`src/rtl/mdr_pkg.sv`:
```
// Shared types and default constants for the memory data register port.
// Latency: n/a (types and constants only).
// Backpressure: n/a.
package mdr_pkg;

  localparam int MDR_WIDTH   = 32;
  localparam int MDR_TIMEOUT = 15;

  typedef enum logic [1:0] {
    IDLE    = 2'd0,
    RD_WAIT = 2'd1,
    WR_WAIT = 2'd2
  } mdr_state_t;

endpackage

```
`src/rtl/mdr_timeout_ctr.sv`:
```
// Wait-cycle counter: clears outside a transfer, counts unacked wait cycles, flags expiry.
// Latency: expire is combinational on the cycle the count would reach TIMEOUT.
// Backpressure: none; the owner decides whether an ack in the same cycle overrides expiry.
module mdr_timeout_ctr
  import mdr_pkg::*;
#(
  parameter int TIMEOUT = MDR_TIMEOUT
) (
  input  logic clk,
  input  logic reset,
  input  logic clr,
  input  logic inc,
  output logic expire
);

  // The count only ever holds 0..TIMEOUT-1; the increment that would land on
  // TIMEOUT is reported as expiry instead of being stored.
  localparam int CW = (TIMEOUT < 2) ? 1 : $clog2(TIMEOUT);

  logic [CW-1:0] cnt;

  assign expire = inc && (cnt == CW'(TIMEOUT - 1));

  // Clear on idle or expiry, otherwise step once per unacked wait cycle.
  always_ff @(posedge clk or negedge reset) begin
    if (!reset) begin
      cnt <= '0;
    end else if (clr || expire) begin
      cnt <= '0;
    end else if (inc) begin
      cnt <= cnt + CW'(1);
    end
  end

endmodule

```
`src/rtl/mdr_mem_port.sv`:
```
// Memory data register: loads from the datapath bus or runs a req/ack memory read/write.
// Latency: bus load 1 cycle; memory transfer N+1 .. ack edge, done the cycle after the ack.
// Backpressure: commands are dropped while busy; optional abort when MDR_TIMEOUT_EN is defined.
module mdr_mem_port
  import mdr_pkg::*;
#(
  parameter int WIDTH   = MDR_WIDTH,
  parameter int TIMEOUT = MDR_TIMEOUT
) (
  input  logic             clk,
  input  logic             reset,
  input  logic [WIDTH-1:0] bus_in,
  input  logic             mdr_in,
  input  logic             read,
  input  logic             write,
  input  logic [WIDTH-1:0] mem_data_in,
  input  logic             mem_ack,
  output logic             mem_rd_req,
  output logic             mem_wr_req,
  output logic [WIDTH-1:0] mem_data_out,
  output logic [WIDTH-1:0] q,
  output logic             busy,
  output logic             done,
  output logic             err
);

  mdr_state_t state;
  logic       in_wait;
  logic       expire;

  assign in_wait      = (state == RD_WAIT) || (state == WR_WAIT);
  assign mem_data_out = q;

`ifdef MDR_TIMEOUT_EN
  mdr_timeout_ctr #(
    .TIMEOUT(TIMEOUT)
  ) u_timeout (
    .clk   (clk),
    .reset (reset),
    .clr   (!in_wait),
    .inc   (in_wait && !mem_ack),
    .expire(expire)
  );
`else
  // Without the timeout feature a transfer waits for its ack forever.
  logic unused_timeout_cfg;
  assign unused_timeout_cfg = ^TIMEOUT;
  assign expire             = 1'b0;
`endif

  // Control FSM with all outputs registered; an ack always beats expiry.
  always_ff @(posedge clk or negedge reset) begin
    if (!reset) begin
      state      <= IDLE;
      q          <= '0;
      mem_rd_req <= 1'b0;
      mem_wr_req <= 1'b0;
      busy       <= 1'b0;
      done       <= 1'b0;
      err        <= 1'b0;
    end else begin
      done <= 1'b0;
      err  <= 1'b0;
      case (state)
        IDLE: begin
          // read > write > bus load; lower-priority requests are dropped.
          if (read) begin
            state      <= RD_WAIT;
            mem_rd_req <= 1'b1;
            busy       <= 1'b1;
          end else if (write) begin
            state      <= WR_WAIT;
            mem_wr_req <= 1'b1;
            busy       <= 1'b1;
          end else if (mdr_in) begin
            q <= bus_in;
          end
        end
        RD_WAIT: begin
          if (mem_ack) begin
            q          <= mem_data_in;
            mem_rd_req <= 1'b0;
            busy       <= 1'b0;
            done       <= 1'b1;
            state      <= IDLE;
          end else if (expire) begin
            mem_rd_req <= 1'b0;
            busy       <= 1'b0;
            err        <= 1'b1;
            state      <= IDLE;
          end
        end
        WR_WAIT: begin
          if (mem_ack) begin
            mem_wr_req <= 1'b0;
            busy       <= 1'b0;
            done       <= 1'b1;
            state      <= IDLE;
          end else if (expire) begin
            mem_wr_req <= 1'b0;
            busy       <= 1'b0;
            err        <= 1'b1;
            state      <= IDLE;
          end
        end
        default: begin
          state      <= IDLE;
          mem_rd_req <= 1'b0;
          mem_wr_req <= 1'b0;
          busy       <= 1'b0;
        end
      endcase
    end
  end

endmodule

```
`config.mk`:
```
export PLATFORM = ihp-sg13g2
export DESIGN_NAME = mdr_mem_port
export DESIGN_NICKNAME = d
export VERILOG_FILES = /design/src/rtl/mdr_pkg.sv /design/src/rtl/mdr_timeout_ctr.sv /design/src/rtl/mdr_mem_port.sv
export SDC_FILE = /design/constraint.sdc
export NUM_CORES = 1
export LEC_CHECK = 0
export ABC_AREA = 0
export BUFFER_PORTS_ARGS = -buffer_cell sg13g2_buf_2
export CORE_UTILIZATION = 34
export DETAILED_ROUTE_END_ITERATION = 6
export GPL_TIMING_DRIVEN = 1
export SETUP_SLACK_MARGIN = 0.15
export SLEW_MARGIN = 20
export SYNTH_ARGS = -nofsm -noshare
export SYNTH_HDL_FRONTEND = slang
export SYNTH_SLANG_ARGS = --single-unit
```
`constraint.sdc`:
```
create_clock -name clk -period 2.85 [get_ports clk]
set_clock_uncertainty 0.1 [all_clocks]
set_input_delay 0 -clock clk [delete_from_list [all_inputs] [get_ports clk]]
set_output_delay 0 -clock clk [all_outputs]
set_load 0.03 [all_outputs]
```
==> summary.md, run 1 <==
| Metric | Value |
|---|---|
| Iteration-0 DRC Markers | `158` |
| Routed WL | `11900 um` |
| # DRC | `0` |
| WL Metal3 | `4830 um` |
| F_max | `547 MHz` |
| Largest net degree at the start of global routing | `9` |
| # diodes | `0` |
| Worst-path maximum fanout | `8` |
| Simple-Gate Fraction of Synth Area | `19.6%` |
| Max-Cap Viols | `0` |
| CTS HTree Levels | `3` |
| Worst Path Required | `2.86 ns` |
| Critical-path cell list | `buf_1 > mux2_1 > dlygate4sd3_1 > nor2_1 > a221oi_1 > dlygate4sd3_1` |
| Avg Cell Area, Syn | `15.7 um^2` |
| Area Growth Syn to Fin | `48.1%` |
| Fin crit period | `1.83 ns` |
| Mux cell area share after synthesis | `13.2%` |
| Compound-Gate Fraction of Synth Area | `12.6%` |
| Metal2 GRT Util | `19.0%` |
| Commonest non-fill, non-tap cell in the layout | `buf_2` |
| Most frequent cells in the layout | `137 x buf_2, 70 x nor2_1, 60 x dlygate4sd3_1` |
| Die area | `22100 um^2` |
| Most used cell, CP | `dlygate4sd3_1` |
| Critical Path Max Stage Delay | `0.40 ns` |
| Status | `completed` |
| Initial core utilization | `35.3%` |
| Via density per instance | `5.17` |
| Tap Cells | `0` |
| Wl on Metal2 | `6950 um` |
| RSZ-0062 raised after global routing | `no` |
| GRT Max-Usage Layer | `Metal2` |
| VDD IR max | `6.13 mV` |
| CTS tree | `built` |
| Metal4 wire len | `167 um` |
| Number of stages on the worst hold path | `4` |
| Worst skew pair latency | `0.22 ns` |
| Crit start category | `flip-flop` |
| Filler cell count | `723` |
| Kind of critical path | `reg2reg` |
| Syn_nets | `350` |
| Post-synth top area cell | `dfrbpq_1` |
| Rel. slew slack | `90.9%` |
| Mapped Cells | `280` |
| Nets | `535` |
| Power Dens Cells | `453 nW/um^2` |
| Largest family of logic cells by synthesized area | `simple AND/OR/NAND/NOR gates` |
| CORE AREA | `12400 um^2` |
| Die height | `149 um` |
| Metal4 usage in global routing | `0%` |
| Share of layout cells above drive strength 1 | `31.6%` |
| Register Area | `1860 um^2` |
| CTS buffer count | `9` |
| Final period utilization | `64.1%` |
| Sink Count | `38` |
| Final antenna-violating net count | `0` |
| Multi-input gate area | `2010 um^2` |
| Total GRT Usage | `7.21%` |
| Reg2Reg Depth | `6` |
| Vias | `2406` |
| Num ports | `139` |
| Synth warn | `1` |
| DP Wirelength | `9170 um` |
| Crit end category | `flip-flop` |
| Fin Hold WS | `0.00944 ns` |
| First-pass GRT wire length | `17800 um` |
| Fin. max-slew vios | `0` |
| Synth unique cells | `19` |
| Share of the synthesized area in the top cell type | `42.5%` |
| Die width | `149 um` |
| Metal3 track utilization from global routing | `10.7%` |
| Final Power | `0.00294 W` |
| Initial antenna violation count | `0` |
| GPL Wtd Cong | `0.531` |
| Post-synthesis xor/xnor area fraction | `0.331%` |
| DRT Pass-1 Iters | `4` |
| Max-fanout violation count | `0` |
| Clock Path Buffers | `2` |
| Largest cells by area after synthesis | `dfrbpq_1 42%, mux2_1 13%, nor2_1 12%, a221oi_1 11%, buf_1 7.3%` |
| DR WL/cell | `25.7 um` |
| Setup_tns | `0 ns` |
| Root Driver | `buf_4` |
| Final Hold Fails | `0` |
| Overflow left after global routing | `0` |
| Slew at the pin closest to its max-slew limit | `0.229 ns` |
| Post-Syn Area | `4380 um^2` |
| CP arrival | `1.83 ns` |
| Worst-path clk slew | `0.04 ns` |
| Slowest CP cell | `dlygate4sd3_1` |
| Post-synthesis sequential area ratio | `42.5%` |
| Vias in the first global route | `2501` |
| Final setup viols | `0` |
| LEAKAGE | `418 nW` |
| HP Class | `in2reg` |
| Yosys reg bits | `38` |
| Standard-cell rows | `29` |
| Post-CTS Setup Bufs | `0` |
| Port bufs | `137` |
-- final timing paths --
check / startpoint / endpoint / slack [ns]
worst max-delay path: state[0] / mem_data_out[19] / 1.02
worst min-delay path: mem_data_in[27] / mem_data_out[27] / 0.009
worst max register to register: state[0] / mem_data_out[19] / 1.02
worst min register to register: mem_wr_req / mem_wr_req / 0.20
max in group asynchronous: reset / mem_data_out[28] / 1.66
min in group asynchronous: reset / mem_rd_req / 0.26
-- cell usage after synthesis --
library cell / count
nor2b_1: 34
nand2_1: 3
tielo: 1
buf_2: 6
buf_8: 4
buf_1: 44
o21ai_1: 4
dfrbpq_1: 38
nor2_1: 70
inv_1: 2
a22oi_1: 2
and2_1: 1
xnor2_1: 1
mux2_1: 32
a21o_1: 1
nand2_2: 1
buf_4: 2
a221oi_1: 32
a21oi_1: 2
-- cell type report --
type	instances	share of cell area, %
timing repair buffer	230	37.9
multi-input combinational	183	30.9
inverter	2	0.168
sequential	38	28.7
tie	1	0.112
clock inverter	2	0.168
clock buffer	9	2.01
-- routing by layer --
layer | up-vias | share of wire, %
Metal1 | 1333 | -
Metal2 | 1038 | 58
Metal3 | 35 | 40
Metal4 | 0 | 1.4
Metal5 | - | 0
-- sequential cells by signal (all words and copies together) (netlist names) --
signal / cells
mem_data_out: 32
state: 2
done: 1
busy: 1
mem_wr_req: 1
mem_rd_req: 1
-- power by group --
part / internal (W) / switching, W / total, W
combinational: 0.000663 / 0.000826 / 0.00149
sequential: 0.00106 / 0.000159 / 0.00121
clock: 0.000118 / 0.000121 / 0.000240
total: 0.00184 / 0.00111 / 0.00294
-- through the flow --
step,cell area [um^2],worst slack (ns),instances,utilization (%)
2_1_floorplan,4380,1.88,280,-
6_report,6490,1.02,465,52.3
3_5_place_dp,5370,1.33,394,43.2
3_3_place_gp,5370,1.39,394,43.2
4_1_cts,6420,1.02,461,51.7
5_1_grt,6490,0.924,465,52.3
-- what timing repair did --
item	in CTS	in global routing
hold endpoints to repair	35	3
gates resized for setup	0	0
hold buffers	56	4
-- critical path: cells and delay by family, from the launching register on --
kind | cells | cell delay, ns
flops | 1 | 0.25
mux | 1 | 0.21
buf+inv | 3 | 1.02
simple gates | 1 | 0.06
compound gates | 1 | 0.07
-- cells by family (layout without fill, tap and decap cells) --
family	Yosys count	in the layout
muxes	32	32
xor gates and xnor gates	1	1
AOI/OAI and AO/OA	41	41
buffers and inverters	58	243
DFF	38	38
and+or+nand+nor	109	109
other	1	1
(Power assumes the default switching activity.)
==> run 2: changes to the inputs <==
clock period = 1.7 ns   (was 2.85 ns; I/O delays follow)
==> summary.md, run 2 (same netlist as run 1, synthesis figures left out) <==
| Metric | Value |
|---|---|
| CP endpoint | `mem_data_out[24]` |
| LEAKAGE | `412 nW (-1.6%)` |
| R2r endpoint | `mem_data_out[24]` |
| DR WL/cell | `26.4 um (+2.9%)` |
| Crit end category | `flip-flop` |
| R2R Setup Slk | `0.22 ns (-0.80 ns)` |
| F_max | `675 MHz (+23%)` |
| Slowest CP cell | `dlygate4sd3_1` |
| Critical path depth | `5 (-1)` |
| Critical-path cell list | `buf_1 > mux2_1 > dlygate4sd3_1 > nor2_1 > a221oi_1` |
| Max FFs per register | `32 (unchanged)` |
| CP bufs+invs | `2 (-1)` |
| Commonest non-fill, non-tap cell in the layout | `buf_2` |
| CTS tree | `built` |
| Final Power | `0.00487 W (+65%)` |
| Kind of critical path | `reg2reg` |
| Reg2Reg Depth | `5 (-1)` |
| HP Class | `in2reg` |
| DRT Pass-1 Iters | `6 (+2)` |
| Post-CTS resize count | `0 (unchanged)` |
| Share of layout cells above drive strength 1 | `31.9% (+0.24 points)` |
| Root Driver | `buf_4` |
| Vias | `2549 (+5.9%)` |
| Initial antenna violation count | `0 (unchanged)` |
| Tap Cells | `0 (unchanged)` |
| Core Util, Final | `53.3% (+0.99 points)` |
| Worst-path maximum fanout | `8 (unchanged)` |
| GPL Wtd Cong | `0.541 (+1.9%)` |
| Clock Path Buffers | `2 (unchanged)` |
| Non-Filler Cell Area, Final | `6610 um^2 (+1.9%)` |
| RSZ-0062 raised after global routing | `no` |
| Die height | `149 um (unchanged)` |
| Initial core utilization | `35.3% (unchanged)` |
| Status | `completed` |
| VDD IR max | `7.02 mV (+14%)` |
| Sink Count | `38 (unchanged)` |
| Worst R2R Start | `state[0]` |
| Hold bufs inserted after CTS | `65 (+16%)` |
| Most frequent cells in the layout | `140 x buf_2, 70 x nor2_1, 65 x dlygate4sd3_1` |
| WL Metal3 | `5050 um (+4.7%)` |
| CP arrival | `1.48 ns (-0.35 ns)` |
| DP Wirelength | `8850 um (-3.4%)` |
| Slew at the pin closest to its max-slew limit | `0.250 ns (+0.0209 ns)` |
| Final Hold Fails | `0 (unchanged)` |
| Power Dens Cells | `736 nW/um^2 (+62%)` |
| Filler cell count | `715 (-1.1%)` |
| Total GRT Usage | `7.79% (+0.58 points)` |
| Die area | `22100 um^2 (unchanged)` |
| Fin crit period | `1.48 ns (-0.347 ns)` |
| Final period utilization | `87.1% (+23 points)` |
| Fin Hold WS | `0.0127 ns (+0.00329 ns)` |
| Top delay family on crit path | `buffers and inverters` |
| # diodes | `0 (unchanged)` |
| # DRC | `0 (unchanged)` |
| Num ports | `139 (unchanged)` |
| CP startpoint | `state[0]` |
| Routed WL | `12500 um (+4.8%)` |
| Worst-path clk slew | `0.04 ns (about the same)` |
| Max-fanout violation count | `0 (unchanged)` |
| Crit start category | `flip-flop` |
| Worst skew pair latency | `0.23 ns (about the same)` |
| Critical Path Max Stage Delay | `0.40 ns (about the same)` |
| Post-CTS Setup Bufs | `0 (unchanged)` |
| CORE AREA | `12400 um^2 (unchanged)` |
| Standard-cell rows | `29 (unchanged)` |
| Max-Cap Viols | `0 (unchanged)` |
| Setup_tns | `0 ns (unchanged)` |
| Vias in the first global route | `2675 (+7.0%)` |
| Largest net degree at the start of global routing | `9 (unchanged)` |
| Worst Path Required | `1.70 ns (-1.16 ns)` |
| Area Growth Syn to Fin | `50.9%` |
| Via density per instance | `5.38 (+3.9%)` |
| Overflow left after global routing | `0 (unchanged)` |
| Rel. slew slack | `90.0% (-0.84 points)` |
| Final antenna-violating net count | `0 (unchanged)` |
| Final setup viols | `0 (unchanged)` |
| Nets | `544 (+1.7%)` |
| CTS buffer count | `9 (unchanged)` |
| Port bufs | `137 (unchanged)` |
| Wl on Metal2 | `7290 um (+5.0%)` |
| CTS HTree Levels | `3 (unchanged)` |
| Fin. max-slew vios | `0 (unchanged)` |
| Iteration-0 DRC Markers | `198 (+25%)` |
| Placed Area | `5410 um^2 (+0.78%)` |
| Metal4 wire len | `173 um (+3.6%)` |
| First-pass GRT wire length | `19100 um (+7.8%)` |
| Die width | `149 um (unchanged)` |
[run 2: changes by cell type in the layout (fill, tap and decap cells not counted), sizes merged]
cell,change
dlygate4sd3,+5
buf,+4
[run 2: tightest hold or removal path, delay by kind of cell]
| family | cells | cell delay (ns) |
|---|---|---|
| buffers and inverters | 1 | 0.06 |
| and+or+nand+nor | 2 | 0.17 |
| AOI/OAI and AO/OA | 1 | 0.08 |
[run 2: power breakdown]
| part | internal (W) | total (W) | switching, W |
|---|---|---|---|
| registers | 0.00177 | 0.00205 | 0.000278 |
| logic | 0.00103 | 0.00241 | 0.00138 |
| clock network | 0.000197 | 0.000405 | 0.000208 |
[run 2: worst min path at each step]
stage	startpoint	to	slack, ns	cells after the start
floorplan	reset	busy	-0.003	0
global placement	mem_ack	done	0.12	3
detailed placement	write	state[1]	0.12	3
CTS	mem_data_in[22]	mem_data_out[22]	0.006	4
global route	mdr_in	mem_data_out[24]	0.02	4
finish	mdr_in	mem_data_out[31]	0.01	4
[run 2: cell type report]
class / instances / area [um^2] / area share (%)
inverter: 2 / 10.9 / 0.165
clock buffer: 9 / 131 / 1.98
sequential: 38 / 1860 / 28.1
timing repair buffer: 239 / 2590 / 39.1
tie: 1 / 7.26 / 0.110
clock inverter: 2 / 10.9 / 0.165
multi-input combinational: 183 / 2010 / 30.3
[run 2: layer usage]
metal / share of wire [%] / global-route usage (%) / up-vias
Metal1: - / - / 1354
Metal2: 58 / 21.1 / 1162
Metal3: 40 / 11.2 / 33
Metal4: 1.4 / 0 / 0
Metal5: 0 / 0 / -
[run 2: metrics by stage]
stage | cells | setup WS (ns)
floorplan | 280 | 0.730
global placement | 398 | 0.394
detailed placement | 398 | 0.309
CTS | 474 | 0.249
global route | 474 | 0.155
finish | 474 | 0.219
==> run 3: changes to the inputs <==
CTS_BUF_LIST = sg13g2_buf_2   (was unset)
==> summary.md, run 3 (same netlist as run 1, synthesis figures left out) <==
| Metric | Value |
|---|---|
| Die width | `149 um (unchanged)` |
| Initial antenna violation count | `0 (unchanged)` |
| Final antenna-violating net count | `0 (unchanged)` |
| Worst Path Required | `1.73 ns (+0.03 ns)` |
| CORE AREA | `12400 um^2 (unchanged)` |
| Final Power | `0.00478 W (-1.8%)` |
| DR WL/cell | `26.4 um (about the same)` |
| Nets | `549 (+0.92%)` |
| Via density per instance | `5.41 (+0.51%)` |
| Critical Path Max Stage Delay | `0.40 ns (about the same)` |
| Clock Path Buffers | `2 (unchanged)` |
| Fin. max-slew vios | `0 (unchanged)` |
| Crit start category | `flip-flop` |
| Area Growth Syn to Fin | `51.7%` |
| Commonest non-fill, non-tap cell in the layout | `buf_2` |
| CTS buffer count | `9 (unchanged)` |
| CTS HTree Levels | `3 (unchanged)` |
| Iteration-0 DRC Markers | `175 (-12%)` |
| CP arrival | `1.44 ns (-0.04 ns)` |
| Largest net degree at the start of global routing | `9 (unchanged)` |
| Root Driver | `buf_2` |
| VDD IR max | `7.50 mV (+6.8%)` |
| Slowest CP cell | `dlygate4sd3_1` |
| Share of layout cells above drive strength 1 | `31.7% (-0.12 points)` |
| Max-Cap Viols | `0 (unchanged)` |
| CP bufs+invs | `2 (unchanged)` |
| Placed Area | `5410 um^2 (unchanged)` |
| Crit end category | `flip-flop` |
| Total GRT Usage | `7.86% (+0.077 points)` |
| Max FFs per register | `32 (unchanged)` |
| R2R Setup Slk | `0.28 ns (+0.06 ns)` |
| DP Wirelength | `8850 um (unchanged)` |
| # diodes | `0 (unchanged)` |
| Sink Count | `38 (unchanged)` |
| First-pass GRT wire length | `19400 um (+1.2%)` |
| Worst-path clk slew | `0.06 ns (+0.02 ns)` |
| Rel. slew slack | `89.9% (about the same)` |
| RSZ-0062 raised after global routing | `no` |
| Final setup viols | `0 (unchanged)` |
| Port bufs | `137 (unchanged)` |
| # DRC | `0 (unchanged)` |
| Critical-path cell list | `buf_2 > mux2_1 > dlygate4sd3_1 > nor2_1 > a221oi_1` |
| Die height | `149 um (unchanged)` |
| Vias | `2589 (+1.6%)` |
| Routed WL | `12700 um (+1.1%)` |
| Max-fanout violation count | `0 (unchanged)` |
| HP Class | `reg2reg` |
| Post-CTS Setup Bufs | `0 (unchanged)` |
| Setup_tns | `0 ns (unchanged)` |
| Standard-cell rows | `29 (unchanged)` |
| Power Dens Cells | `719 nW/um^2 (-2.3%)` |
| Final Hold Fails | `0 (unchanged)` |
| Overflow left after global routing | `0 (unchanged)` |
| Die area | `22100 um^2 (unchanged)` |
| Initial core utilization | `35.3% (unchanged)` |
| Kind of critical path | `reg2reg` |
| F_max | `705 MHz (+4.4%)` |
| Non-Filler Cell Area, Final | `6650 um^2 (+0.52%)` |
| GPL Wtd Cong | `0.541 (unchanged)` |
| Most frequent cells in the layout | `150 x buf_2, 70 x nor2_1, 70 x dlygate4sd3_1` |
| LEAKAGE | `409 nW (-0.51%)` |
| DRT Pass-1 Iters | `4 (-2)` |
| Worst skew pair latency | `0.25 ns (+0.02 ns)` |
| Final period utilization | `83.5% (-3.7 points)` |
| Worst-path maximum fanout | `8 (unchanged)` |
| Fin crit period | `1.42 ns (-0.0623 ns)` |
| Vias in the first global route | `2691 (+0.60%)` |
| Num ports | `139 (unchanged)` |
| CTS tree | `built` |
| Slew at the pin closest to its max-slew limit | `0.252 ns (+0.00190 ns)` |
| Status | `completed` |
| Tap Cells | `0 (unchanged)` |
| Top delay family on crit path | `buffers and inverters` |
## run 3: per-layer routing
layer	up-vias	routed length, um	part of all wire [%]	GRT usage [%]
Metal1	1355	-	-	-
Metal2	1202	7410	59	21.1
Metal3	32	5110	40	11.5
Metal4	0	135	1.1	0
Metal5	-	0	0	0
## run 3: final cells by class
class / count / area, um^2
multi-input cells: 183 / 2010
inverters: 2 / 10.9
tie cells: 1 / 7.26
clock inverters: 2 / 10.9
flip-flops and latches: 38 / 1860
repair buffers: 244 / 2670
fillers: 714 / 5770
clock buffers: 9 / 81.6
## run 3: worst reg2reg max path, delay by kind of cell, from the launching register on
kind,cells,stage delay [ns]
buffers and inverters,2,0.59
flip-flops,1,0.28
AO/OA/AOI/OAI,1,0.07
AND/OR/NAND/NOR,1,0.06
multiplexers,1,0.19
## run 3: metrics by stage
stage | hold WS, ns | utilization, % | cells | setup slack (ns)
after global placement | 0.122 | 43.6 | 398 | 0.394
after detailed placement | 0.120 | 43.6 | 398 | 0.309
final | 0.217 | 53.5 | 479 | 0.281
after global routing | 0.217 | 53.5 | 479 | 0.205
after floorplan | -0.00299 | - | 280 | 0.730
after CTS | 0.215 | 53.5 | 479 | 0.244
## run 3: what timing repair did
action | CTS | global route
hold buffers | 70 | 0
endpoints found under the hold margin | 42 | 0
gates resized for setup | 0 | 1
endpoints found under the setup margin | 0 | 1
## run 3: path summary, 6_finish.rpt
kind,cells past startpoint,to,start
hold reg to reg,2,busy,busy
setup reg to reg,5,mem_data_out[24],state[0]
min in group asynchronous,2,mem_data_out[18],reset
hold / removal,2,busy,busy
setup / recovery,5,mem_data_out[24],state[0]
max in group asynchronous,4,mem_data_out[5],reset
## run 3: power by group
part / total [W] / internal (W) / switching (W)
sequential: 0.00204 / 0.00176 / 0.000277
combinational: 0.00243 / 0.00104 / 0.00139
clock: 0.000304 / 0.000108 / 0.000196
